This design was run with modified .lib files in place of the original ASAP7 PDK's. Gate delays, capacitances and power were changed (see the excerpt below), so these are not the results of the original ASAP7. The PDK's .lef, .gds and wire RC files are unchanged.

<file path="config.mk">
export PLATFORM = asap7
export DESIGN_NAME = i2c_bus_master
export DESIGN_NICKNAME = d
export VERILOG_FILES = /design/src/rtl/i2c_master_pkg.sv /design/src/rtl/i2c_tick_gen.sv /design/src/rtl/i2c_bus_master.sv
export SDC_FILE = /design/constraint.sdc
export NUM_CORES = 1
export LEC_CHECK = 0
export ABC_AREA = 1
export BUFFER_PORTS_ARGS = -buffer_cell BUFx4_ASAP7_75t_R
export CORE_ASPECT_RATIO = 0.5
export CORE_UTILIZATION = 32
export CORNER = TC
export CTS_BUF_LIST = BUFx4_ASAP7_75t_R BUFx8_ASAP7_75t_R
export DETAILED_ROUTE_END_ITERATION = 6
export GPL_TIMING_DRIVEN = 0
export SYNTH_ARGS = -nofsm -noshare
export SYNTH_HDL_FRONTEND = slang
export SYNTH_SLANG_ARGS = --single-unit
export TC_NLDM_LIB_FILES = /design/modified/asap7sc7p5t_AO_RVT_TT_nldm_211120.lib /design/modified/asap7sc7p5t_INVBUF_RVT_TT_nldm_220122.lib /design/modified/asap7sc7p5t_OA_RVT_TT_nldm_211120.lib /design/modified/asap7sc7p5t_SIMPLE_RVT_TT_nldm_211120.lib /design/modified/asap7sc7p5t_SEQ_RVT_TT_nldm_220123.lib
</file>
<file path="constraint.sdc">
# times in ps, capacitances in fF
create_clock -name clock -period 350 [get_ports clock]
set_input_delay 35 -clock clock [delete_from_list [all_inputs] [get_ports clock]]
set_output_delay 35 -clock clock [all_outputs]
set_load 1 [all_outputs]
</file>
<file path="src/rtl/i2c_master_pkg.sv">
// Shared types for the single-transaction I2C bus master.
package i2c_master_pkg;

  localparam int BITS_PER_BYTE = 8;

  typedef enum logic [3:0] {
    IDLE,
    START,
    ADDR_W,
    ACK_A,
    REG,
    ACK_R,
    WDATA,
    ACK_D,
    RSTART,
    ADDR_R,
    ACK_B,
    RDATA,
    MNACK,
    STOP
  } master_state_t;

  typedef enum logic [1:0] {P0, P1, P2, P3} phase_t;

  // States that move eight bits and advance the bit counter
  function automatic logic is_byte_state(input master_state_t s);
    return s inside {ADDR_W, REG, WDATA, ADDR_R, RDATA};
  endfunction

  // States where the slave is expected to pull SDA low
  function automatic logic is_ack_state(input master_state_t s);
    return s inside {ACK_A, ACK_R, ACK_D, ACK_B};
  endfunction

endpackage

</file>
<file path="src/rtl/i2c_tick_gen.sv">
// Quarter-bit phase divider: counts 0..CLK_DIV-1 while enabled and pulses
// tick on the terminal count. hold freezes the count (slave clock stretch).
module i2c_tick_gen #(
  parameter int CLK_DIV = 8
) (
  input  logic clock,
  input  logic reset,
  input  logic en,
  input  logic hold,
  output logic tick
);

  localparam int CW = (CLK_DIV > 1) ? $clog2(CLK_DIV) : 1;
  localparam logic [CW-1:0] TC = CW'(CLK_DIV - 1);

  logic [CW-1:0] cnt;

  // Divider count; cleared whenever the master is idle
  always_ff @(posedge clock or negedge reset) begin
    if (!reset) begin
      cnt <= '0;
    end else if (!en) begin
      cnt <= '0;
    end else if (!hold) begin
      cnt <= (cnt == TC) ? '0 : cnt + 1'b1;
    end
  end

  assign tick = en && !hold && (cnt == TC);

endmodule

</file>
<file path="src/rtl/i2c_bus_master.sv">
// Single-transaction I2C master: one register write or one register read
// (with repeated START and master NACK) per start_req. SCL_out/SDA_out are
// open-drain enables: 1 = released, 0 = pulled low.
// Optional build macro I2C_CLOCK_STRETCH_EN: divider freezes in P2 while
// SCL_in is low so a slave can stretch the clock.
//
// state  | meaning
// IDLE   | bus released, waiting for start_req
// START  | START condition
// ADDR_W | shift out {dev_addr, 0}
// ACK_A  | slave ACK of write address
// REG    | shift out register select byte
// ACK_R  | slave ACK of register byte
// WDATA  | shift out write data byte
// ACK_D  | slave ACK of write data
// RSTART | repeated START before the read address
// ADDR_R | shift out {dev_addr, 1}
// ACK_B  | slave ACK of read address
// RDATA  | shift in read byte from P3 samples
// MNACK  | master NACK, SDA released
// STOP   | STOP condition, then done
module i2c_bus_master
  import i2c_master_pkg::*;
#(
  parameter int CLK_DIV = 8
) (
  input  logic       clock,
  input  logic       reset,
  input  logic       start_req,
  input  logic       rw,
  input  logic [6:0] dev_addr,
  input  logic [7:0] reg_addr,
  input  logic [7:0] wdata,
  input  logic       SDA_in,
  input  logic       SCL_in,
  output logic       SCL_out,
  output logic       SDA_out,
  output logic       busy,
  output logic       done,
  output logic       nack,
  output logic [7:0] rdata
);

  master_state_t state_q, state_d;
  phase_t        phase_q;
  logic [2:0]    bit_cnt_q;
  logic          rw_q;
  logic [6:0]    dev_q;
  logic [7:0]    reg_q;
  logic [7:0]    wd_q;
  logic [7:0]    rx_q;
  logic          sda_smp_q;
  logic          p_first_q;

  logic          tick;
  logic          hold;
  logic          accept;
  logic          bit_end;
  logic          last_bit;
  logic          sample_now;
  logic [7:0]    tx_byte;
  logic          scl_hi;

  assign accept     = (state_q == IDLE) && start_req;
  assign bit_end    = tick && (phase_q == P3);
  assign last_bit   = (bit_cnt_q == 3'(BITS_PER_BYTE - 1));
  // First cycle of P3 is the cycle right after the tick that ended P2
  assign sample_now = busy && p_first_q && (phase_q == P3);

`ifdef I2C_CLOCK_STRETCH_EN
  assign hold = busy && (phase_q == P2) && !SCL_in;
`else
  logic unused_scl_in;
  assign unused_scl_in = SCL_in;
  assign hold          = 1'b0;
`endif

  i2c_tick_gen #(
    .CLK_DIV(CLK_DIV)
  ) u_tick (
    .clock(clock),
    .reset(reset),
    .en   (busy),
    .hold (hold),
    .tick (tick)
  );

  // FSM state register
  always_ff @(posedge clock or negedge reset) begin
    if (!reset) state_q <= IDLE;
    else        state_q <= state_d;
  end

  // Next-state: everything but accept advances only at the end of a bit-time
  always_comb begin
    state_d = state_q;
    case (state_q)
      IDLE:   if (accept) state_d = START;
      START:  if (bit_end) state_d = ADDR_W;
      ADDR_W: if (bit_end && last_bit) state_d = ACK_A;
      ACK_A:  if (bit_end) state_d = sda_smp_q ? STOP : REG;
      REG:    if (bit_end && last_bit) state_d = ACK_R;
      ACK_R:  if (bit_end) state_d = sda_smp_q ? STOP : (rw_q ? RSTART : WDATA);
      WDATA:  if (bit_end && last_bit) state_d = ACK_D;
      ACK_D:  if (bit_end) state_d = STOP;
      RSTART: if (bit_end) state_d = ADDR_R;
      ADDR_R: if (bit_end && last_bit) state_d = ACK_B;
      ACK_B:  if (bit_end) state_d = sda_smp_q ? STOP : RDATA;
      RDATA:  if (bit_end && last_bit) state_d = MNACK;
      MNACK:  if (bit_end) state_d = STOP;
      STOP:   if (bit_end) state_d = IDLE;
      default: state_d = IDLE;
    endcase
  end

  // Request latch, phase/bit counters, SDA sampling and completion flags
  always_ff @(posedge clock or negedge reset) begin
    if (!reset) begin
      phase_q   <= P0;
      bit_cnt_q <= '0;
      rw_q      <= 1'b0;
      dev_q     <= '0;
      reg_q     <= '0;
      wd_q      <= '0;
      rx_q      <= '0;
      sda_smp_q <= 1'b1;
      p_first_q <= 1'b0;
      busy      <= 1'b0;
      done      <= 1'b0;
      nack      <= 1'b0;
      rdata     <= '0;
    end else begin
      done      <= 1'b0;
      p_first_q <= tick;
      if (accept) begin
        rw_q      <= rw;
        dev_q     <= dev_addr;
        reg_q     <= reg_addr;
        wd_q      <= wdata;
        busy      <= 1'b1;
        nack      <= 1'b0;
        phase_q   <= P0;
        bit_cnt_q <= '0;
      end else if (busy) begin
        if (tick) phase_q <= phase_t'(phase_q + 2'd1);
        if (sample_now) sda_smp_q <= SDA_in;
        if (sample_now && state_q == RDATA) rx_q <= {rx_q[6:0], SDA_in};
        if (bit_end) begin
          if (is_byte_state(state_q)) bit_cnt_q <= bit_cnt_q + 3'd1;
          else                        bit_cnt_q <= '0;
          if (is_ack_state(state_q) && sda_smp_q) nack <= 1'b1;
          if (state_q == STOP) begin
            done <= 1'b1;
            busy <= 1'b0;
            if (rw_q && !nack) rdata <= rx_q;
          end
        end
      end
    end
  end

  // Bus drive decode from state and phase; data bits are held for the whole bit
  always_comb begin
    scl_hi  = (phase_q == P2) || (phase_q == P3);
    tx_byte = 8'h00;
    SCL_out = 1'b1;
    SDA_out = 1'b1;
    case (state_q)
      ADDR_W: tx_byte = {dev_q, 1'b0};
      REG:    tx_byte = reg_q;
      WDATA:  tx_byte = wd_q;
      ADDR_R: tx_byte = {dev_q, 1'b1};
      default: tx_byte = 8'h00;
    endcase
    case (state_q)
      IDLE: begin
        SCL_out = 1'b1;
        SDA_out = 1'b1;
      end
      START: begin
        SCL_out = 1'b1;
        SDA_out = (phase_q == P0) || (phase_q == P1);
      end
      // SCL stays low through P0 so the slave sees its ACK clock end and
      // lets go of SDA before SCL rises for the repeated START.
      RSTART: begin
        SCL_out = (phase_q != P0);
        SDA_out = (phase_q == P0) || (phase_q == P1);
      end
      STOP: begin
        SCL_out = scl_hi;
        SDA_out = (phase_q == P3);
      end
      ADDR_W, REG, WDATA, ADDR_R: begin
        SCL_out = scl_hi;
        SDA_out = tx_byte[3'd7 - bit_cnt_q];
      end
      default: begin
        SCL_out = scl_hi;
        SDA_out = 1'b1;
      end
    endcase
  end

endmodule

</file>
<file path="asap7_excerpts/config.mk">
# Excerpt of asap7/config.mk
# The design's config.mk overrides what is set with ?=.
export DONT_USE_CELLS          = *x1p*_ASAP7* *xp*_ASAP7*
export DONT_USE_CELLS          += SDF* ICG*
export IO_PLACER_H             ?= M4
export IO_PLACER_V             ?= M5
export PLACE_DENSITY ?= 0.60
export MIN_ROUTING_LAYER       ?= M2
export MIN_CLK_ROUTING_LAYER   ?= M4
export MAX_ROUTING_LAYER       ?= M7
</file>
<file path="asap7_excerpts/tech.lef">
# Excerpt of asap7/lef/asap7_tech_1x_201209.lef
LAYER M2
  TYPE ROUTING ;
  DIRECTION HORIZONTAL ;
  WIDTH 0.018 ;
  PITCH 0.045 0.036 ;
END M2
LAYER M3
  TYPE ROUTING ;
  DIRECTION VERTICAL ;
  PITCH 0.036 ;
  WIDTH 0.018 ;
END M3
LAYER M4
  TYPE ROUTING ;
  DIRECTION HORIZONTAL ;
  PITCH 0.048 ;
  WIDTH 0.024 ;
END M4
LAYER M5
  TYPE ROUTING ;
  DIRECTION VERTICAL ;
  PITCH 0.048 ;
  WIDTH 0.024 ;
END M5
LAYER M6
  TYPE ROUTING ;
  DIRECTION HORIZONTAL ;
  PITCH 0.064 ;
  WIDTH 0.032 ;
END M6
LAYER M7
  TYPE ROUTING ;
  DIRECTION VERTICAL ;
  PITCH 0.064 ;
  WIDTH 0.032 ;
  TYPE ROUTING ;
  DIRECTION VERTICAL ;
END M7
# Excerpt of asap7/lef/asap7sc7p5t_28_R_1x_220121a.lef
SITE asap7sc7p5t
  CLASS CORE ;
  SIZE 0.054 BY 0.270 ;
END asap7sc7p5t
</file>
<file path="asap7_excerpts/setRC.tcl">
# Excerpt of asap7/setRC.tcl
# kohm/um and fF/um, for estimates until the routed wires are extracted.
set_layer_rc -layer M2 -resistance 4.62311E-02 -capacitance 1.84542E-01
set_layer_rc -layer M3 -resistance 3.63251E-02 -capacitance 1.53955E-01
set_layer_rc -layer M4 -resistance 2.03083E-02 -capacitance 1.89434E-01
set_layer_rc -layer M5 -resistance 1.93005E-02 -capacitance 1.71593E-01
set_layer_rc -layer M6 -resistance 1.18619E-02 -capacitance 1.76146E-01
set_layer_rc -layer M7 -resistance 1.25311E-02 -capacitance 1.47030E-01
set_wire_rc -signal -resistance 3.23151E-02 -capacitance 1.73323E-01
set_wire_rc -clock -resistance 5.13971E-02 -capacitance 1.44549E-01
</file>
<file path="asap7_excerpts/modified/cells.lib">
/* modified .lib (not the original values) */
/* Excerpt of the modified library that the flow read. Cells: for some kinds of gate, the type with
   the most instances after synthesis of run 1. It also covers part of the worst setup path after
   synthesis of run 1. Some of that path's arcs have their delay table, with only the index points
   near the path's slews and loads. The other tables are samples, cut to their first index points.
   Units and nominal conditions, the same in each file, are given once. Other cells, attributes and
   tables are omitted. */
/* /design/modified/asap7sc7p5t_AO_RVT_TT_nldm_211120.lib (modified) */
library (asap7sc7p5t_AO_RVT_TT_nldm_211120) {
  delay_model : table_lookup;
  capacitive_load_unit (1,ff);
  leakage_power_unit : "1pW";
  time_unit : "1ps";
  voltage_unit : "1V";
  input_threshold_pct_fall : 50;
  input_threshold_pct_rise : 50;
  nom_voltage : 0.7;
  output_threshold_pct_fall : 50;
  output_threshold_pct_rise : 50;
  slew_lower_threshold_pct_fall : 10;
  slew_lower_threshold_pct_rise : 10;
  slew_upper_threshold_pct_fall : 90;
  slew_upper_threshold_pct_rise : 90;
  lu_table_template (delay_template_7x7_x1) {
    variable_1 : input_net_transition;
    variable_2 : total_output_net_capacitance;
  }
  cell (AO21x1_ASAP7_75t_R) {
    area : 0.08748;
    leakage_power () {
      value : 77.6531;
    }
    pin (Y) {
      direction : output;
      function : "(A1 * A2) + (B)";
    }
    pin (A1) {
      direction : input;
      capacitance : 0.44482;
      rise_capacitance : 0.44482;
      fall_capacitance : 0.437983;
    }
    pin (A2) {
      direction : input;
      capacitance : 0.456016;
      rise_capacitance : 0.456016;
      fall_capacitance : 0.455688;
    }
    pin (B) {
      direction : input;
      capacitance : 0.45659;
      rise_capacitance : 0.451608;
      fall_capacitance : 0.45659;
    }
  }
  cell (AO21x2_ASAP7_75t_R) {
    area : 0.10206;
    pin (Y) {
      direction : output;
      function : "(A1 * A2) + (B)";
      timing () {
        related_pin : "A2";
        timing_sense : positive_unate;
        timing_type : combinational;
        cell_rise (delay_template_7x7_x1) {
          index_1 ("10, 20");
          index_2 ("1.44, 2.88");
          values ( \
            "21.4158, 25.0023", \
            "24.3773, 28.0176" \
          );
        }
      }
    }
    pin (A1) {
      direction : input;
      capacitance : 0.445071;
      rise_capacitance : 0.445071;
      fall_capacitance : 0.439013;
    }
    pin (A2) {
      direction : input;
      capacitance : 0.45744;
      rise_capacitance : 0.45744;
      fall_capacitance : 0.457118;
    }
    pin (B) {
      direction : input;
      capacitance : 0.457957;
      rise_capacitance : 0.452165;
      fall_capacitance : 0.457957;
    }
  }
}
/* /design/modified/asap7sc7p5t_INVBUF_RVT_TT_nldm_220122.lib (modified) */
library (asap7sc7p5t_INVBUF_RVT_TT_nldm_211120) {
  lu_table_template (delay_template_7x7_x1) {
    variable_1 : input_net_transition;
    variable_2 : total_output_net_capacitance;
  }
  power_lut_template (power_template_7x7_x1) {
    variable_1 : input_transition_time;
    variable_2 : total_output_net_capacitance;
  }
  cell (BUFx2_ASAP7_75t_R) {
    area : 0.0729;
    leakage_power () {
      value : 99.591;
    }
    pin (Y) {
      direction : output;
      function : "A";
    }
    pin (A) {
      direction : input;
      capacitance : 0.454137;
      rise_capacitance : 0.454137;
      fall_capacitance : 0.454095;
    }
  }
  cell (BUFx6f_ASAP7_75t_R) {
    area : 0.1458;
    pin (Y) {
      direction : output;
      function : "A";
      timing () {
        related_pin : "A";
        timing_sense : positive_unate;
        timing_type : combinational;
        cell_rise (delay_template_7x7_x1) {
          index_1 ("10, 20");
          index_2 ("2.88, 5.76, 11.52");
          values ( \
            "20.1965, 23.1688, 28.4068", \
            "24.2624, 27.2226, 32.4389" \
          );
        }
      }
    }
    pin (A) {
      direction : input;
      capacitance : 1.02244;
      rise_capacitance : 1.02144;
      fall_capacitance : 1.02244;
    }
  }
  cell (INVx1_ASAP7_75t_R) {
    area : 0.04374;
    leakage_power () {
      value : 29.1605;
    }
    pin (Y) {
      direction : output;
      function : "!A";
      timing () {
        related_pin : "A";
        timing_sense : negative_unate;
        timing_type : combinational;
        cell_rise (delay_template_7x7_x1) {
          index_1 ("5, 10");
          index_2 ("0.72, 1.44");
          values ( \
            "5.59479, 7.97141", \
            "7.04648, 9.40888" \
          );
        }
      }
      internal_power () {
        related_pin : "A";
        rise_power (power_template_7x7_x1) {
          index_1 ("5, 10");
          index_2 ("0.72, 1.44");
          values ( \
            "0.0644353, 0.0661212", \
            "0.0616056, 0.0631961" \
          );
        }
      }
    }
    pin (A) {
      direction : input;
      capacitance : 0.440149;
      rise_capacitance : 0.440149;
      fall_capacitance : 0.439949;
    }
  }
}
/* /design/modified/asap7sc7p5t_OA_RVT_TT_nldm_211120.lib (modified) */
library (asap7sc7p5t_OA_RVT_TT_nldm_211120) {
  lu_table_template (delay_template_7x7_x1) {
    variable_1 : input_net_transition;
    variable_2 : total_output_net_capacitance;
  }
  cell (OA21x2_ASAP7_75t_R) {
    area : 0.10206;
    leakage_power () {
      value : 140.479;
    }
    pin (Y) {
      direction : output;
      function : "(A1 * B) + (A2 * B)";
      timing () {
        related_pin : "A1";
        timing_sense : positive_unate;
        timing_type : combinational;
        cell_rise (delay_template_7x7_x1) {
          index_1 ("5, 10");
          index_2 ("1.44, 2.88");
          values ( \
            "26.504, 31.138", \
            "28.415, 33.0459" \
          );
        }
      }
    }
    pin (A1) {
      direction : input;
      capacitance : 0.576871;
      rise_capacitance : 0.569031;
      fall_capacitance : 0.576871;
    }
    pin (A2) {
      direction : input;
      capacitance : 0.608287;
      rise_capacitance : 0.607281;
      fall_capacitance : 0.608287;
    }
    pin (B) {
      direction : input;
      capacitance : 0.59556;
      rise_capacitance : 0.59556;
      fall_capacitance : 0.587715;
    }
  }
}
/* /design/modified/asap7sc7p5t_SIMPLE_RVT_TT_nldm_211120.lib (modified) */
library (asap7sc7p5t_SIMPLE_RVT_TT_nldm_211120) {
  lu_table_template (delay_template_7x7_x1) {
    variable_1 : input_net_transition;
    variable_2 : total_output_net_capacitance;
  }
  power_lut_template (power_template_7x7_x1) {
    variable_1 : input_transition_time;
    variable_2 : total_output_net_capacitance;
  }
  cell (AND2x4_ASAP7_75t_R) {
    area : 0.1458;
    pin (Y) {
      direction : output;
      function : "(A * B)";
      timing () {
        related_pin : "B";
        timing_sense : positive_unate;
        timing_type : combinational;
        cell_fall (delay_template_7x7_x1) {
          index_1 ("10, 20");
          index_2 ("2.88, 5.76, 11.52");
          values ( \
            "19.7536, 22.7883, 27.9983", \
            "23.3494, 26.3777, 31.4422" \
          );
        }
      }
    }
    pin (A) {
      direction : input;
      capacitance : 0.787571;
      rise_capacitance : 0.787571;
      fall_capacitance : 0.770108;
    }
    pin (B) {
      direction : input;
      capacitance : 0.759541;
      rise_capacitance : 0.758797;
      fall_capacitance : 0.759541;
    }
  }
  cell (AND3x1_ASAP7_75t_R) {
    area : 0.08748;
    leakage_power () {
      value : 48.3648;
    }
    pin (Y) {
      direction : output;
      function : "(A * B * C)";
    }
    pin (A) {
      direction : input;
      capacitance : 0.454111;
      rise_capacitance : 0.453609;
      fall_capacitance : 0.454111;
    }
    pin (B) {
      direction : input;
      capacitance : 0.425822;
      rise_capacitance : 0.425822;
      fall_capacitance : 0.416648;
    }
    pin (C) {
      direction : input;
      capacitance : 0.425263;
      rise_capacitance : 0.425263;
      fall_capacitance : 0.415243;
    }
  }
  cell (NAND2x2_ASAP7_75t_R) {
    area : 0.1458;
    leakage_power () {
      value : 93.0602;
    }
    pin (Y) {
      direction : output;
      function : "(!A) + (!B)";
      timing () {
        related_pin : "A";
        timing_sense : negative_unate;
        timing_type : combinational;
        cell_rise (delay_template_7x7_x1) {
          index_1 ("40, 80, 160, 320");
          index_2 ("5.76, 11.52");
          values ( \
            "36.899, 50.2766", \
            "50.4232, 67.0649", \
            "69.4532, 92.6097", \
            "96.9658, 128.113" \
          );
        }
      }
    }
    pin (A) {
      direction : input;
      capacitance : 1.92205;
      rise_capacitance : 1.92205;
      fall_capacitance : 1.84754;
    }
    pin (B) {
      direction : input;
      capacitance : 2.03952;
      rise_capacitance : 2.03814;
      fall_capacitance : 2.03952;
    }
  }
  cell (NOR2x1_ASAP7_75t_R) {
    area : 0.08748;
    leakage_power () {
      value : 42.6727;
    }
    pin (Y) {
      direction : output;
      function : "(!A * !B)";
      internal_power () {
        related_pin : "B";
        rise_power (power_template_7x7_x1) {
          index_1 ("5, 10, 20");
          index_2 ("0.72, 1.44, 2.88");
          values ( \
            "0.157376, 0.16046, 0.162676", \
            "0.152386, 0.157132, 0.158449", \
            "0.148961, 0.151489, 0.154299" \
          );
        }
      }
    }
    pin (A) {
      direction : input;
      capacitance : 0.730993;
      rise_capacitance : 0.703532;
      fall_capacitance : 0.730993;
    }
    pin (B) {
      direction : input;
      capacitance : 0.742541;
      rise_capacitance : 0.742541;
      fall_capacitance : 0.740738;
    }
  }
  cell (NOR2x2_ASAP7_75t_R) {
    area : 0.1458;
    pin (Y) {
      direction : output;
      function : "(!A * !B)";
      timing () {
        related_pin : "B";
        timing_sense : negative_unate;
        timing_type : combinational;
        cell_fall (delay_template_7x7_x1) {
          index_1 ("20, 40, 80");
          index_2 ("1.44, 2.88");
          values ( \
            "9.56108, 12.1055", \
            "12.4887, 15.9906", \
            "16.4885, 21.1769" \
          );
        }
      }
    }
    pin (A) {
      direction : input;
      capacitance : 1.40948;
      rise_capacitance : 1.35973;
      fall_capacitance : 1.40948;
    }
    pin (B) {
      direction : input;
      capacitance : 1.49711;
      rise_capacitance : 1.49711;
      fall_capacitance : 1.49177;
    }
  }
  cell (OR3x1_ASAP7_75t_R) {
    area : 0.08748;
    leakage_power () {
      value : 42.4782;
    }
    pin (Y) {
      direction : output;
      function : "(A) + (B) + (C)";
      timing () {
        related_pin : "A";
        timing_sense : positive_unate;
        timing_type : combinational;
        cell_rise (delay_template_7x7_x1) {
          index_1 ("5, 10");
          index_2 ("0.72, 1.44, 2.88");
          values ( \
            "11.309, 13.9102, 18.8536", \
            "12.7333, 15.3297, 20.2808" \
          );
        }
      }
    }
    pin (A) {
      direction : input;
      capacitance : 0.532358;
      rise_capacitance : 0.532358;
      fall_capacitance : 0.530471;
    }
    pin (B) {
      direction : input;
      capacitance : 0.497756;
      rise_capacitance : 0.487569;
      fall_capacitance : 0.497756;
    }
    pin (C) {
      direction : input;
      capacitance : 0.498013;
      rise_capacitance : 0.486876;
      fall_capacitance : 0.498013;
    }
  }
  cell (TIEHIx1_ASAP7_75t_R) {
    area : 0.04374;
    leakage_power () {
      value : 0.341965;
    }
    pin (H) {
      direction : output;
      function : "1";
    }
  }
  cell (XOR2x2_ASAP7_75t_R) {
    area : 0.16038;
    leakage_power () {
      value : 138.791;
    }
    pin (Y) {
      direction : output;
      function : "(A * !B) + (!A * B)";
      timing () {
        related_pin : "A";
        timing_sense : positive_unate;
        timing_type : combinational;
        when : "!B";
        cell_rise (delay_template_7x7_x1) {
          index_1 ("5, 10");
          index_2 ("1.44, 2.88");
          values ( \
            "27.5488, 32.221", \
            "28.9915, 33.6604" \
          );
        }
      }
    }
    pin (A) {
      direction : input;
      capacitance : 0.745878;
      rise_capacitance : 0.679709;
      fall_capacitance : 0.745878;
    }
    pin (B) {
      direction : input;
      capacitance : 0.787345;
      rise_capacitance : 0.787345;
      fall_capacitance : 0.781113;
    }
  }
}
/* /design/modified/asap7sc7p5t_SEQ_RVT_TT_nldm_220123.lib (modified) */
library (asap7sc7p5t_SEQ_RVT_TT_nldm_220123) {
  lu_table_template (delay_template_7x7) {
    variable_1 : input_net_transition;
    variable_2 : total_output_net_capacitance;
  }
  power_lut_template (passive_power_template_7x1) {
    variable_1 : input_transition_time;
  }
  cell (DFFASRHQNx1_ASAP7_75t_R) {
    area : 0.37908;
    leakage_power () {
      value : 227.958;
    }
    pin (QN) {
      direction : output;
      function : "IQN";
      timing () {
        related_pin : "CLK";
        timing_sense : non_unate;
        timing_type : rising_edge;
        cell_fall (delay_template_7x7) {
          index_1 ("5, 10");
          index_2 ("2.88, 5.76, 11.52");
          values ( \
            "97.4633, 116.936, 148.277", \
            "99.9708, 119.443, 150.791" \
          );
        }
      }
    }
    pin (CLK) {
      direction : input;
      capacitance : 0.509189;
      rise_capacitance : 0.509189;
      fall_capacitance : 0.507206;
      internal_power () {
        when : "(!D * !RESETN * !SETN * !QN)";
        rise_power (passive_power_template_7x1) {
          index_1 ("5, 10, 20");
          values ( \
            "0.157538, 0.155824, 0.152945" \
          );
        }
      }
    }
    pin (D) {
      direction : input;
      capacitance : 0.617847;
      rise_capacitance : 0.617847;
      fall_capacitance : 0.614631;
    }
    pin (RESETN) {
      direction : input;
      capacitance : 0.813769;
      rise_capacitance : 0.813769;
      fall_capacitance : 0.811056;
    }
    pin (SETN) {
      direction : input;
      capacitance : 1.1874;
      rise_capacitance : 1.18496;
      fall_capacitance : 1.1874;
    }
    ff (IQN,IQNN) {
      clear : "!SETN";
      clocked_on : "CLK";
      next_state : "!D";
      preset : "!RESETN";
    }
  }
}
</file>
Results with the modified .lib:
## Cells and area after synthesis of run 1, for the excerpt's cell types

Instances and area:

| cell type | number | area (µm²) |
|---|---|---|
| NOR2x1 | 108 | 9.448 |
| INVx1 | 79 | 3.455 |
| DFFASRHQNx1 | 57 | 21.608 |
| AO21x1 | 31 | 2.712 |
| OA21x2 | 9 | 0.919 |
| NOR2x2 | 8 | 1.166 |
| AND3x1 | 8 | 0.700 |
| BUFx2 | 5 | 0.364 |
| NAND2x2 | 4 | 0.583 |
| BUFx6f | 3 | 0.437 |
| AND2x4 | 2 | 0.292 |
| AO21x2 | 2 | 0.204 |
| OR3x1 | 2 | 0.175 |
| XOR2x2 | 1 | 0.160 |
| TIEHIx1 | 1 | 0.044 |
| types not in the excerpt (12) | 61 | 7.771 |
| all cells | 381 | 50.039 |

## Slew, load and delay along the worst setup path after synthesis of run 1

No wires, ideal clock.

| launch | value |
|---|---|
| path type | register to register |
| clock arrival at the launching flip-flop | 0.0 ps |

Arcs:

| cell type | arc | edges | input slew (ps) | output load (fF) | cell delay (ps) | output arrival (ps) |
|---|---|---|---|---|---|---|
| DFFASRHQNx1 | CLK -> QN | rise -> fall | 0.0 | 5.82 | 114.8 | 114.8 |
| NAND2x2 | A -> Y | fall -> rise | 82.4 | 6.33 | 52.7 | 167.4 |
| NOR2x2 | B -> Y | rise -> fall | 58.7 | 1.20 | 13.7 | 181.1 |
| AND2x4 | B -> Y | fall -> fall | 14.5 | 5.31 | 23.9 | 205.0 |
| NOR2x2 | B -> Y | fall -> rise | 13.6 | 1.96 | 9.7 | 214.7 |
| AND2x4 | B -> Y | rise -> rise | 11.9 | 5.48 | 23.8 | 238.5 |
| BUFx6f | A -> Y | rise -> rise | 17.0 | 5.14 | 25.4 | 263.9 |
| AO21x2 | A2 -> Y | rise -> rise | 14.7 | 0.62 | 20.8 | 284.6 |

| end of the path | value |
|---|---|
| data arrival time | 284.6 ps |
| required time | 322.8 ps |
| slack | 38.2 ps |

Results with the modified .lib:
==> tab_implementation.tex, run 1 <==
\begin{tabular}{lr}
\hline
Metric & Value \\
\hline
\multicolumn{2}{l}{\textbf{Worst setup path}} \\
Worst endpoint required time & 315 ps \\
Slowest Stage Delay on Critical Path & 110 ps \\
WS Path Type & flop to primary output \\
Top cell by count, worst path & NOR2x1 \\
Critical-path maximum fanout & 4 \\
Slowest-stage cell, CP & DFFASRHQNx1 \\
Crit path DAT & 371 ps \\
Startpoint type of the worst setup path & flop \\
Endpoint class of the critical path & primary output \\
Cells along the critical path & BUFx3 > NAND2x2 > BUFx6f > NOR2x1 > NOR2x1 > OA21x2 > INVx1 > NOR2x1 > INVx2 > NOR3x1 > INVx1 > BUFx6f \\
\multicolumn{2}{l}{\textbf{Synthesis}} \\
Cell area after synthesis & 50.0 sq um \\
Fraction of the yosys area taken by sequential cells & 0.432 \\
Synthesized flop and latch total & 57 \\
Largest area contributor in the netlist & DFFASRHQNx1 \\
Synth Warn \# & 1 \\
Share of the synthesized area in the top cell type & 0.432 \\
Largest cells by area after synthesis & DFFASRHQNx1 (43\%), NOR2x1 (19\%), INVx1 (6.9\%), AO21x1 (5.4\%), NOR3x1 (4.8\%) \\
Cell variety after synth & 27 \\
Post-synthesis average cell area & 0.131 sq um \\
Syn Inst Count & 381 \\
\multicolumn{2}{l}{\textbf{Cells and area}} \\
Fraction of final layout cells with drive strength greater than 1 & 0.359 \\
Area Growth Syn to Fin & 40.4\% \\
Reg area & 21.6 sq um \\
Area of the multi-input gates & 23.6 sq um \\
Total inserted antenna cells & 0 \\
Most frequent standard cell in the layout excluding fill and tap cells & NOR2x1 \\
Number of non-filler instances in the completed layout & 649 \\
Number of fillers in the final layout & 800 \\
Most frequent cells in the layout & NOR2x1 (105), INVx1 (74), DFFASRHQNx1 (57), TIEHIx1 (57), BUFx2 (52) \\
Number of nets in the final layout & 610 \\
\multicolumn{2}{l}{\textbf{Floorplanning}} \\
Core Area & 153 sq um \\
Starting utilization of the core area & 0.328 \\
Number of top-level design ports & 42 \\
Cell Rows & 32 \\
Area of the die & 213 sq um \\
Die Span Y & 10.8 microns \\
Die outline width & 19.7 microns \\
\multicolumn{2}{l}{\textbf{Clock tree}} \\
Clock buffer count from CTS & 9 \\
Latest clock arrival within the worst-skew pair & 76 ps \\
Max Root-Sink Buffers & 2 \\
CTS tree & done \\
Clock root cell & BUFx4 \\
Maximum level of the CTS H-tree & 3 \\
Clock-pin slew reported for the worst setup and hold paths after clock tree synthesis & 26 ps \\
Number of sinks on the clock net & 57 \\
\multicolumn{2}{l}{\textbf{Outcome}} \\
Result of the run & complete, but fails checks \\
Failing checks & negative setup slack \\
\multicolumn{2}{l}{\textbf{Timing}} \\
Number of failing setup endpoints in the final timing report & 45 \\
Setup repair after global routing missed its margin & yes \\
Worst-margin pin slew & 150 ps \\
Portion of the clock cycle consumed by the worst path in the final layout & 1.16 \\
Time the final worst path needs with I/O delays and setup & 406 ps \\
Number of pins exceeding their max-slew limit in the final report & 0 \\
Hold slack final & 2.27 ps \\
Headroom to the max-slew limit & 0.532 \\
Total count of hold-check failures in the final report & 0 \\
Highest clock rate & 2.46 GHz \\
Setup clock skew after layout & 4.33 ps \\
Minimum setup slack in the final design & -55.8 ps \\
\multicolumn{2}{l}{\textbf{Drt}} \\
Detailed-routed wire length on M4 & 85 microns \\
Number of nets still failing antenna checks after routing & 0 \\
Drt drc & 0 \\
Number of vias per cell after detailed routing & 5.62 \\
Post-route M2 wirelength & 442 microns \\
DR WL M3 & 475 microns \\
Wire length per cell & 1.58 microns \\
Number of DRC markers after the initial detailed-route iteration & 71 \\
Via Count & 3645 \\
Wire length after detailed routing & 1030 microns \\
Pre-antenna DRT Iters & 3 \\
\multicolumn{2}{l}{\textbf{Global routing}} \\
Pin count of the biggest net entering global routing & 40 \\
Overall fraction of global-route tracks in use & 0.0575 \\
Number of global-route vias before repair & 3409 \\
First-pass GRT wire length & 1560 microns \\
Total congestion overflow after global routing & 0 \\
\multicolumn{2}{l}{\textbf{Pwr}} \\
Worst IR drop on VDD & 0.00237 V \\
Lkg Pwr & 0.0419 uW \\
Power density cells & 10800 nW/um\^{}2 \\
\multicolumn{2}{l}{\textbf{Placement}} \\
HPWL reported at the end of detailed placement & 665 microns \\
Quantity of I/O buffers inserted on ports & 40 \\
Cells after DPL & 541 \\
GP Congestion & 0.520 \\
\multicolumn{2}{l}{\textbf{Flow run}} \\
Max capacitance violation total & 0 \\
\multicolumn{2}{l}{\textbf{Min path}} \\
Class of the worst hold path & input port to async pin \\
\hline
\end{tabular}
==> critical path: cells and delay by family (launching register included) <==
kind | cells | cell delay (ps)
and+or+nand+nor | 5 | 53
AOI/OAI and AO/OA | 1 | 26
DFF | 1 | 110
buffers and inverters | 6 | 105
==> worst paths after layout <==
kind	start	end	slack (ps)	cells past startpoint
max	state_q[2]	SDA_out	-56	12
min	reset	reg_q[5]	2	3
max reg2reg	state_q[2]	wd_q[5]	-49	12
min reg2reg	rx_q[1]	rdata[1]	82	3
max in group asynchronous	reset	dev_q[6]	224	4
min in group clock	reg_addr[5]	reg_q[5]	4	3
==> per-stage QoR <==
stage          total power, uW  cell area, sq um  TNS, ps  utilization  setup slack, ps
6_report                   756              70.3    -1755        0.461            -55.8
3_3_place_gp               556              58.4    -16.1        0.383            -16.1
5_1_grt                    799              70.3    -2136        0.461            -69.7
2_1_floorplan              492              52.5        0            -             38.2
4_1_cts                    734              65.6     -925        0.430            -53.9
3_5_place_dp               559              58.4    -14.5        0.383            -14.5
==> power breakdown <==
group	internal, uW	leakage [uW]	switching (uW)
clock	34.1	0.00105	74.1
sequential	155	0.00777	43.2
combinational	192	0.0331	258
==> registers in the layout, indices dropped and copies added (netlist names), 2 cells and up <==
register    flops
state_q         4
dev_q           7
bit_cnt_q       3
wd_q            8
u_tick.cnt      3
reg_q           8
rx_q            8
rdata           8
phase_q         2
==> cell families after synthesis <==
family / count (synthesis) / synth area share
compound gates: 68 / 0.149
xor+xnor: 1 / 0.00321
buf+inv: 99 / 0.105
flops: 57 / 0.432
other cells: 1 / 0.000874
simple gates: 155 / 0.310
==> synthesized netlist by cell type <==
| library cell | count |
|---|---|
| OR3x1 | 2 |
| NAND2x2 | 4 |
| AO31x2 | 4 |
| INVx1 | 79 |
| BUFx6f | 3 |
| BUFx2 | 5 |
| AOI22x1 | 3 |
| AO21x2 | 2 |
| AO21x1 | 31 |
| AND4x1 | 3 |
| AND2x2 | 2 |
| AOI21x1 | 17 |
| OA21x2 | 9 |
| BUFx3 | 2 |
| AND3x1 | 8 |
| DFFASRHQNx1 | 57 |
| NOR3x1 | 15 |
| NAND2x1 | 3 |
| BUFx12f | 1 |
| XOR2x2 | 1 |
| AND2x4 | 2 |
| INVx3 | 1 |
| NOR2x2 | 8 |
| TIEHIx1 | 1 |
| INVx2 | 8 |
| OA22x2 | 2 |
| NOR2x1 | 108 |
==> area by class of cell <==
| class | count | share of cell area |
|---|---|---|
| clock buffer | 9 | 0.0131 |
| buffer | 10 | 0.0297 |
| clock inverter | 6 | 0.00622 |
| timing repair buffer | 133 | 0.188 |
| tie | 57 | 0.0355 |
| tap | 64 | 0.0266 |
| multi-input combinational | 225 | 0.335 |
| inverter | 88 | 0.0583 |
| sequential | 57 | 0.307 |
==> per-layer routing <==
metal,vias to the layer above,global-route usage,part of all wire
M3,148,0.108,0.46
M5,0,0.0164,0.023
M6,0,0,0
M4,24,0.0241,0.083
M7,-,0,0
M2,1976,0.134,0.43
M1,1497,-,-
==> what timing repair did <==
| action | in CTS | in global routing |
|---|---|---|
| hold buffers | 36 | 15 |
| gates resized for setup | 28 | 42 |
| setup buffers | 25 | 15 |
| gates cloned | 1 | 6 |
| pin swaps | 19 | 15 |
| setup endpoints to repair | 2 | 45 |
| hold endpoints to repair | 86 | 15 |
Note: power is estimated with default switching activity, not from simulation.
==> inputs of run 2 (changes only) <==
--- a/config.mk
+++ b/config.mk
@@ -5,15 +5,16 @@
 export SDC_FILE = /design/constraint.sdc
 export NUM_CORES = 1
 export LEC_CHECK = 0
-export ABC_AREA = 1
 export BUFFER_PORTS_ARGS = -buffer_cell BUFx4_ASAP7_75t_R
 export CORE_ASPECT_RATIO = 0.5
 export CORE_UTILIZATION = 32
 export CORNER = TC
-export CTS_BUF_LIST = BUFx4_ASAP7_75t_R BUFx8_ASAP7_75t_R
+export CTS_BUF_LIST = BUFx4_ASAP7_75t_R
 export DETAILED_ROUTE_END_ITERATION = 6
 export GPL_TIMING_DRIVEN = 0
 export SYNTH_ARGS = -nofsm -noshare
 export SYNTH_HDL_FRONTEND = slang
+export SYNTH_HIERARCHICAL = 1
+export SYNTH_MINIMUM_KEEP_SIZE = 0
 export SYNTH_SLANG_ARGS = --single-unit
 export TC_NLDM_LIB_FILES = /design/modified/asap7sc7p5t_AO_RVT_TT_nldm_211120.lib /design/modified/asap7sc7p5t_INVBUF_RVT_TT_nldm_220122.lib /design/modified/asap7sc7p5t_OA_RVT_TT_nldm_211120.lib /design/modified/asap7sc7p5t_SIMPLE_RVT_TT_nldm_211120.lib /design/modified/asap7sc7p5t_SEQ_RVT_TT_nldm_220123.lib
Results with the modified .lib:
==> run 2 against run 1 <==
- the run still ends with negative setup slack unresolved
- sequential share of layout area is 4.4 points higher
- worst setup slack worse by 39 ps
- first-iteration DRC count grew 7.0%
- critical endpoint unchanged
==> tab_implementation.tex, run 2 <==
\begin{tabular}{lr}
\hline
Metric & Value \\
\hline
\multicolumn{2}{l}{\textbf{Pwr}} \\
Worst IR drop on VDD & 0.00146 V (was 0.00237 V) \\
Pint & 132 uW (was 381 uW) \\
Net Switching & 87.0 uW (was 375 uW) \\
Clock network power share & 0.533 (was 0.143) \\
Power density cells & 3560 nW/um\^{}2 (was 10800 nW/um\^{}2) \\
Combinational share of power & 0.107 (was 0.595) \\
Switching part of the total & 0.398 (was 0.496) \\
Lkg Pwr & 0.0404 uW (was 0.0419 uW) \\
Sequential share of power & 0.359 (was 0.262) \\
Overall Power & 219 uW (was 756 uW) \\
\multicolumn{2}{l}{\textbf{Synthesis}} \\
Arithmetic-cell share of the synthesized area counting full adders, half adders and majority gates & 0 (unchanged) \\
Fraction of the yosys area taken by sequential cells & 0.477 (was 0.432) \\
Basic-gate share of the synthesized area counting and, or, nand and nor cells & 0.219 (was 0.310) \\
Most used DFF post-synth & DFFASRHQNx1 (unchanged) \\
Cell variety after synth & 38 (was 27) \\
Post-synthesis average cell area & 0.145 sq um (was 0.131 sq um) \\
Largest family of logic cells by synthesized area & compound AO/OA/AOI/OAI gates (was simple AND/OR/NAND/NOR gates) \\
Largest cells by area after synthesis & DFFASRHQNx1 (48\%), AO21x1 (7.5\%), NOR2x1 (6.0\%), OA21x2 (5.2\%), NAND2x1 (3.7\%) (was DFFASRHQNx1 (43\%), NOR2x1 (19\%), INVx1 (6.9\%), AO21x1 (5.4\%), NOR3x1 (4.8\%)) \\
Synth Warn \# & 33 (was 1) \\
Cell area after synthesis & 45.3 sq um (was 50.0 sq um) \\
Synthesized flop and latch total & 57 (unchanged) \\
Largest area contributor in the netlist & DFFASRHQNx1 (unchanged) \\
Xor/xnor cell area share of the yosys netlist & 0.0109 (was 0.00321) \\
Leading cell type by number of instances after synthesis & DFFASRHQNx1 (was NOR2x1) \\
Syn Inst Count & 313 (was 381) \\
Most instantiated cells after synthesis & DFFASRHQNx1 (57), AO21x1 (39), NOR2x1 (31) (was NOR2x1 (108), INVx1 (79), DFFASRHQNx1 (57)) \\
Proportion of synthesized flip-flops having asynchronous set or reset & 1.00 (unchanged) \\
Post-synthesis compound-gate area fraction & 0.223 (was 0.149) \\
Share of the synthesized area in the top cell type & 0.477 (was 0.432) \\
\multicolumn{2}{l}{\textbf{Min path}} \\
Class of the worst hold path & input port to flop (was input port to async pin) \\
\multicolumn{2}{l}{\textbf{Drt}} \\
Wire length per cell & 1.67 microns (was 1.58 microns) \\
Number of vias per cell after detailed routing & 6.13 (was 5.62) \\
Pre-antenna DRT Iters & 2 (was 3) \\
Number of DRC markers after the initial detailed-route iteration & 76 (was 71) \\
Wire length after detailed routing & 925 microns (was 1030 microns) \\
Drt drc & 0 (unchanged) \\
Via Count & 3403 (was 3645) \\
Number of nets still failing antenna checks after routing & 0 (unchanged) \\
\multicolumn{2}{l}{\textbf{Clock tree}} \\
Clock-pin slew reported for the worst setup and hold paths after clock tree synthesis & 26 ps (about the same) \\
Latest clock arrival within the worst-skew pair & 76 ps (about the same) \\
Maximum level of the CTS H-tree & 3 (unchanged) \\
Number of sinks on the clock net & 57 (unchanged) \\
Clock root cell & BUFx4 (unchanged) \\
CTS tree & done (unchanged) \\
Clock buffer count from CTS & 9 (unchanged) \\
Max Root-Sink Buffers & 2 (unchanged) \\
\multicolumn{2}{l}{\textbf{Placement}} \\
Quantity of I/O buffers inserted on ports & 40 (unchanged) \\
HPWL reported at the end of detailed placement & 637 microns (was 665 microns) \\
GP Congestion & 0.524 (was 0.520) \\
Cells after DPL & 470 (was 541) \\
\multicolumn{2}{l}{\textbf{Global routing}} \\
Overall fraction of global-route tracks in use & 0.0590 (was 0.0575) \\
Total congestion overflow after global routing & 0 (unchanged) \\
Number of global-route vias before repair & 3123 (was 3409) \\
First-pass GRT wire length & 1460 microns (was 1560 microns) \\
Pin count of the biggest net entering global routing & 35 (was 40) \\
\multicolumn{2}{l}{\textbf{Timing}} \\
Minimum setup slack in the final design & -94.3 ps (was -55.8 ps) \\
Highest clock rate & 2.25 GHz (was 2.46 GHz) \\
Setup clock skew after layout & 5.00 ps (was 4.33 ps) \\
Time the final worst path needs with I/O delays and setup & 444 ps (was 406 ps) \\
Number of failing setup endpoints in the final timing report & 9 (was 45) \\
Portion of the clock cycle consumed by the worst path in the final layout & 1.27 (was 1.16) \\
Total count of hold-check failures in the final report & 0 (unchanged) \\
Setup repair after global routing missed its margin & yes (unchanged) \\
Number of pins exceeding their max-slew limit in the final report & 0 (unchanged) \\
Headroom to the max-slew limit & 0.543 (was 0.532) \\
Worst-margin pin slew & 146 ps (was 150 ps) \\
\multicolumn{2}{l}{\textbf{Floorplanning}} \\
Die outline width & 18.8 microns (was 19.7 microns) \\
Die Span Y & 10.4 microns (was 10.8 microns) \\
Area of the die & 196 sq um (was 213 sq um) \\
Cell Rows & 30 (was 32) \\
Starting utilization of the core area & 0.333 (was 0.328) \\
Number of top-level design ports & 42 (unchanged) \\
Core Area & 136 sq um (was 153 sq um) \\
\multicolumn{2}{l}{\textbf{Cells and area}} \\
Number of nets in the final layout & 519 (was 610) \\
Fraction of final layout cells with drive strength greater than 1 & 0.436 (was 0.359) \\
Total inserted antenna cells & 0 (unchanged) \\
Area Growth Syn to Fin & 35.8\% (was 40.4\%) \\
Number of non-filler instances in the completed layout & 555 (was 649) \\
Most frequent cells in the layout & BUFx2 (57), DFFASRHQNx1 (57), TIEHIx1 (57) (was NOR2x1 (105), INVx1 (74), DFFASRHQNx1 (57), TIEHIx1 (57), BUFx2 (52)) \\
\multicolumn{2}{l}{\textbf{Flow run}} \\
Max capacitance violation total & 0 (unchanged) \\
\multicolumn{2}{l}{\textbf{Worst setup path}} \\
Worst endpoint required time & 315 ps (about the same) \\
Endpoint class of the critical path & primary output (unchanged) \\
Critical-path maximum fanout & 8 (was 4) \\
Crit path DAT & 409 ps (was 371 ps) \\
Startpoint type of the worst setup path & flop (unchanged) \\
WS Path Type & flop to primary output (unchanged) \\
\multicolumn{2}{l}{\textbf{Outcome}} \\
Failing checks & negative setup slack (unchanged) \\
Result of the run & complete, but fails checks (unchanged) \\
\hline
\end{tabular}
## run 2: cell count changes after synthesis, moves of 8 or more
cell | before | now
NOR2x1 | 108 | 31
INVx1 | 79 | 25
OR4x1 | 0 | 8
OA211x2 | 0 | 8
AO21x1 | 31 | 39
OR3x1 | 2 | 10
NAND2x1 | 3 | 19
OA21x2 | 9 | 23
AOI21x1 | 17 | 9
NOR3x1 | 15 | 0
AND2x2 | 2 | 17
## run 2: path summary, 6_finish.rpt
check | end | from | cells after the start | slack, ps
worst min-delay path | wd_q[1] | wdata[1] | 3 | 5
worst max-delay path | SDA_out | state_q[1] | 7 | -94
worst max register to register | rdata[6] | u_tick/cnt[1] | 9 | -8
worst min register to register | rx_q[5] | rx_q[4] | 1 | 80
min in group asynchronous | u_tick/cnt[2] | reset | 4 | 21
max in group asynchronous | dev_q[6] | reset | 5 | 201
## run 2: critical path: stages (launching register included)
cell and delay (ps):
DFFASRHQNx1 90, BUFx6f 34, OR4x2 49, OA211x2 44, AO221x1 36, OA31x2 34, NAND3x1 18, BUFx4f 26
## run 2: kinds of logic (layout without fill, tap and decap cells)
| family | count (synthesis) | count (layout) |
|---|---|---|
| XOR/XNOR | 3 | 3 |
| AND/OR/NAND/NOR | 108 | 108 |
| flip-flops | 57 | 57 |
| buffers and inverters | 45 | 170 |
| other | 3 | 60 |
| AO/OA/AOI/OAI | 97 | 97 |
## run 2: power groups by stage
| stage | clock network (uW) | logic (uW) | registers (uW) |
|---|---|---|---|
| 3_5_place_dp | 0 | 16.7 | 81.2 |
| 6_report | 117 | 23.5 | 78.6 |
| 3_3_place_gp | 0 | 16.7 | 81.3 |
| 4_1_cts | 119 | 21.2 | 78.6 |
| 5_1_grt | 127 | 25.2 | 78.6 |
| 2_1_floorplan | 0 | 6.56 | 81.1 |
## run 2: stage by stage
stage          area (sq um)  setup TNS (ps)  utilization  worst slack (ps)  hold slack [ps]
2_1_floorplan          47.9            -217            -             -27.2            -3.67
3_3_place_gp           53.8            -825        0.395             -46.1             65.3
3_5_place_dp           53.8            -877        0.395             -49.0             65.7
4_1_cts                59.1            -176        0.435             -99.1            0.340
5_1_grt                61.5            -218        0.452              -110          0.00180
6_report               61.5            -152        0.452             -94.3             5.49
## run 2: per-layer routing
layer  up-vias  GRT usage  wire (microns)
M7           -          0               0
M5           0     0.0180              30
M2        1878      0.136             391
M1        1356          -               -
M3         140      0.112             435
M6           0          0               0
M4          29     0.0228              67
## run 2: final cells by class
cell class                 instances  area [sq um]
fill                             765          74.5
sequential                        57          21.6
multi-input combinational        208          20.8
timing repair buffer             110          9.86
tie                               60          2.62
buffer                            17          2.03
tap                               60          1.75
inverter                          27          1.31
clock buffer                      12          1.22
clock inverter                     4         0.335
## run 2: repair_timing
| item | CTS | global route |
|---|---|---|
| setup endpoints to repair | 34 | 35 |
| gates resized for setup | 17 | 12 |
| pin swaps | 10 | 4 |
| hold endpoints to repair | 82 | 19 |
| setup buffers | 12 | 7 |
| hold buffers | 33 | 17 |
| gates cloned | 1 | 0 |
==> inputs of run 3 (changes only) <==
--- a/config.mk
+++ b/config.mk
@@ -5,6 +5,7 @@
 export SDC_FILE = /design/constraint.sdc
 export NUM_CORES = 1
 export LEC_CHECK = 0
+export ABC_AREA = 1
 export BUFFER_PORTS_ARGS = -buffer_cell BUFx4_ASAP7_75t_R
 export CORE_ASPECT_RATIO = 0.5
 export CORE_UTILIZATION = 32
Results with the modified .lib:
==> run 3 against run 2 <==
- the flow still finishes with violations (negative setup slack)
- global-route usage hardly changed
- power grew to 3.7 times the previous value
- clock power hardly changed
- die area is 11% higher
- design area is 12% higher
- register-to-register slack better by 11 ps
==> tab_implementation.tex, run 3 <==
\begin{tabular}{lr}
\hline
Metric & Value \\
\hline
\multicolumn{2}{l}{\textbf{Outcome}} \\
Result of the run & complete, but fails checks (unchanged) \\
Failing checks & negative setup slack (unchanged) \\
\multicolumn{2}{l}{\textbf{Synthesis}} \\
Largest area contributor in the netlist & DFFASRHQNx1 (unchanged) \\
Synthesized flop and latch total & 57 (unchanged) \\
Largest cells by area after synthesis & DFFASRHQNx1 (42\%), NOR2x1 (16\%), INVx1 (7.4\%), NOR3x1 (6.0\%), AO21x1 (5.8\%) (was DFFASRHQNx1 (48\%), AO21x1 (7.5\%), NOR2x1 (6.0\%), OA21x2 (5.2\%), NAND2x1 (3.7\%)) \\
Proportion of synthesized flip-flops having asynchronous set or reset & 1.00 (unchanged) \\
Cell variety after synth & 28 (was 38) \\
Leading cell type by number of instances after synthesis & NOR2x1 (was DFFASRHQNx1) \\
Fraction of the yosys area taken by sequential cells & 0.423 (was 0.477) \\
Cell area after synthesis & 51.1 sq um (was 45.3 sq um) \\
Most used DFF post-synth & DFFASRHQNx1 (unchanged) \\
Syn Inst Count & 395 (was 313) \\
Share of the synthesized area in the top cell type & 0.423 (was 0.477) \\
Post-synthesis average cell area & 0.129 sq um (was 0.145 sq um) \\
Most instantiated cells after synthesis & NOR2x1 (96), INVx1 (87), DFFASRHQNx1 (57) (was DFFASRHQNx1 (57), AO21x1 (39), NOR2x1 (31)) \\
Synth Warn \# & 33 (unchanged) \\
\multicolumn{2}{l}{\textbf{Pwr}} \\
Lkg Pwr & 0.0353 uW (was 0.0404 uW) \\
Clock network power share & 0.144 (was 0.533) \\
Power density cells & 11800 nW/um\^{}2 (was 3560 nW/um\^{}2) \\
Net Switching & 413 uW (was 87.0 uW) \\
Switching part of the total & 0.508 (was 0.398) \\
Sequential share of power & 0.270 (was 0.359) \\
Combinational share of power & 0.586 (was 0.107) \\
Pint & 400 uW (was 132 uW) \\
Worst IR drop on VDD & 0.00274 V (was 0.00146 V) \\
\multicolumn{2}{l}{\textbf{Cells and area}} \\
Most frequent cells in the layout & NOR2x1 (91), INVx1 (82), BUFx2 (58) (was BUFx2 (57), DFFASRHQNx1 (57), TIEHIx1 (57)) \\
Number of fillers in the final layout & 786 (was 765) \\
Final instance area & 69.0 sq um (was 61.5 sq um) \\
Most frequent standard cell in the layout excluding fill and tap cells & NOR2x1 \\
Fraction of final layout cells with drive strength greater than 1 & 0.353 (was 0.436) \\
Number of nets in the final layout & 621 (was 519) \\
Total inserted antenna cells & 0 (unchanged) \\
Area Growth Syn to Fin & 35.0\% (was 35.8\%) \\
Finished Core Util & 0.448 (was 0.452) \\
Area of the multi-input gates & 24.1 sq um (was 20.8 sq um) \\
Reg area & 21.6 sq um (unchanged) \\
\multicolumn{2}{l}{\textbf{Global routing}} \\
Pin count of the biggest net entering global routing & 36 (was 35) \\
Number of global-route vias before repair & 3497 (was 3123) \\
Total congestion overflow after global routing & 0 (unchanged) \\
First-pass GRT wire length & 1640 microns (was 1460 microns) \\
Overall fraction of global-route tracks in use & 0.0588 (was 0.0590) \\
\multicolumn{2}{l}{\textbf{Timing}} \\
Portion of the clock cycle consumed by the worst path in the final layout & 1.10 (was 1.27) \\
Headroom to the max-slew limit & 0.576 (was 0.543) \\
Setup clock skew after layout & 4.52 ps (was 5.00 ps) \\
Worst-margin pin slew & 136 ps (was 146 ps) \\
Time the final worst path needs with I/O delays and setup & 387 ps (was 444 ps) \\
Setup repair after global routing missed its margin & yes (unchanged) \\
Number of failing setup endpoints in the final timing report & 2 (was 9) \\
Total count of hold-check failures in the final report & 0 (unchanged) \\
Minimum setup slack in the final design & -36.6 ps (was -94.3 ps) \\
Number of pins exceeding their max-slew limit in the final report & 0 (unchanged) \\
Highest clock rate & 2.59 GHz (was 2.25 GHz) \\
\multicolumn{2}{l}{\textbf{Floorplanning}} \\
Core Area & 154 sq um (was 136 sq um) \\
Cell Rows & 32 (was 30) \\
Number of top-level design ports & 42 (unchanged) \\
Area of the die & 217 sq um (was 196 sq um) \\
Starting utilization of the core area & 0.332 (was 0.333) \\
Die outline width & 19.9 microns (was 18.8 microns) \\
Die Span Y & 10.9 microns (was 10.4 microns) \\
\multicolumn{2}{l}{\textbf{Worst setup path}} \\
Endpoint class of the critical path & primary output (unchanged) \\
Critical-path maximum fanout & 3 (was 8) \\
Crit path DAT & 352 ps (was 409 ps) \\
Startpoint type of the worst setup path & flop (unchanged) \\
Number of cells traversed by the worst register-to-register path & 13 (was 9) \\
Launch point of the worst reg-to-reg path & state\_q[3] (was u\_tick/cnt[1]) \\
Reg2reg end & bit\_cnt\_q[0] (was rdata[6]) \\
WS Path Type & flop to primary output (unchanged) \\
Critical path endpoint & SDA\_out (unchanged) \\
Worst endpoint required time & 315 ps (about the same) \\
R2R Setup Slk & 3 ps (was -8 ps) \\
Critical Path Source & state\_q[0] (was state\_q[1]) \\
\multicolumn{2}{l}{\textbf{Placement}} \\
HPWL reported at the end of detailed placement & 685 microns (was 637 microns) \\
GP Congestion & 0.533 (was 0.524) \\
Instance area after placement & 59.5 sq um (was 53.8 sq um) \\
Quantity of I/O buffers inserted on ports & 40 (unchanged) \\
\multicolumn{2}{l}{\textbf{Drt}} \\
Post-route M2 wirelength & 436 microns (was 391 microns) \\
Drt drc & 0 (unchanged) \\
Number of DRC markers after the initial detailed-route iteration & 48 (was 76) \\
Number of vias per cell after detailed routing & 5.71 (was 6.13) \\
Via Count & 3772 (was 3403) \\
Wire length after detailed routing & 989 microns (was 925 microns) \\
Detailed-routed wire length on M4 & 72 microns (was 67 microns) \\
Pre-antenna DRT Iters & 4 (was 2) \\
Wire length per cell & 1.50 microns (was 1.67 microns) \\
DR WL M3 & 453 microns (was 435 microns) \\
Number of nets still failing antenna checks after routing & 0 (unchanged) \\
\multicolumn{2}{l}{\textbf{Clock tree}} \\
Max Root-Sink Buffers & 2 (unchanged) \\
Clock root cell & BUFx4 (unchanged) \\
Clock-pin slew reported for the worst setup and hold paths after clock tree synthesis & 27 ps (was 26 ps) \\
CTS tree & done (unchanged) \\
Latest clock arrival within the worst-skew pair & 77 ps (was 76 ps) \\
Clock buffer count from CTS & 9 (unchanged) \\
Maximum level of the CTS H-tree & 3 (unchanged) \\
Number of sinks on the clock net & 57 (unchanged) \\
\multicolumn{2}{l}{\textbf{Flow run}} \\
Max capacitance violation total & 0 (unchanged) \\
\multicolumn{2}{l}{\textbf{Min path}} \\
Class of the worst hold path & input port to flop (unchanged) \\
\hline
\end{tabular}
==> run 3: cell types whose count changed in the layout (fill, tap and decap cells not counted), moves of 13 or more <==
cell / previous run / this run
NOR3x1: 0 / 19
INVx2: 2 / 15
NOR2x1: 31 / 91
AND2x2: 17 / 2
NOR2x2: 1 / 17
BUFx3: 18 / 33
OA21x2: 23 / 7
NAND2x1: 17 / 2
INVx1: 23 / 82
==> run 3: layer usage <==
| metal | vias to the layer above | global-route usage | part of all wire |
|---|---|---|---|
| M3 | 153 | 0.106 | 0.46 |
| M1 | 1536 | - | - |
| M2 | 2055 | 0.144 | 0.44 |
| M5 | 0 | 0.0176 | 0.026 |
| M6 | 0 | 0 | 0 |
| M4 | 28 | 0.0211 | 0.073 |
| M7 | - | 0 | 0 |
==> run 3: cell type report <==
cell class	instances	share of cell area
Buffer	10	0.0177
Clock buffer	9	0.0133
Clock inverter	7	0.00887
Inverter	101	0.0699
Multi-Input combinational cell	225	0.349
Sequential cell	57	0.313
Tap cell	64	0.0270
Tie cell	59	0.0374
Timing Repair Buffer	129	0.163
==> run 3: power by group through the flow <==
| stage | clock network (uW) | logic (uW) | registers (uW) |
|---|---|---|---|
| after floorplan | 0 | 317 | 222 |
| after global placement | 0 | 384 | 230 |
| after detailed placement | 0 | 387 | 231 |
| after CTS | 121 | 457 | 220 |
| after global routing | 127 | 508 | 225 |
| final | 117 | 476 | 219 |
==> run 3: kinds of logic (layout without fill, tap and decap cells) <==
kind of cell,count (synthesis),count (layout),synth area share
compound gates,73,73,0.162
buf+inv,111,256,0.115
flops,57,57,0.423
other cells,3,59,0.00257
simple gates,151,152,0.298
==> run 3: critical path, stage by stage, from the launching register on <==
cell	delay (ps)
DFFASRHQNx1	104
BUFx3	39
NAND2x2	18
NOR2x1	15
AOI21x1	12
INVx1	9
NOR3x1	12
NOR3x1	11
INVx1	8
NOR2x1	9
NOR3x1	11
INVx2	6
BUFx6f	19
==> run 3: timing repair <==
item / in CTS / in global routing
setup endpoints to repair: 10 / 31
pin swaps: 16 / 14
hold buffers: 48 / 8
endpoints found under the hold margin: 86 / 8
cloned: 2 / 0
setup buffers: 20 / 14
gates resized for setup: 15 / 11
==> run 3: stage by stage <==
stage	TNS [ps]	std cells	hold slack (ps)	setup slack, ps	total power [uW]
2_1_floorplan	0	451	-3.67	21.1	539
3_3_place_gp	-5.26	555	65.7	-2.70	615
3_5_place_dp	-11.9	555	65.2	-2.03	618
4_1_cts	-70.8	640	0.148	-39.0	797
5_1_grt	-132	661	13.0	-52.5	860
6_report	-70.2	661	16.1	-36.6	812
==> run 3: worst min-delay path by stage <==
stage | start | end | cells past startpoint
after floorplan | reset | sda_smp_q | 0
after global placement | reset | reg_q[2] | 1
after detailed placement | reset | reg_q[3] | 1
after CTS | wdata[6] | wd_q[6] | 3
after global routing | start_req | state_q[3] | 5
final | start_req | state_q[3] | 5
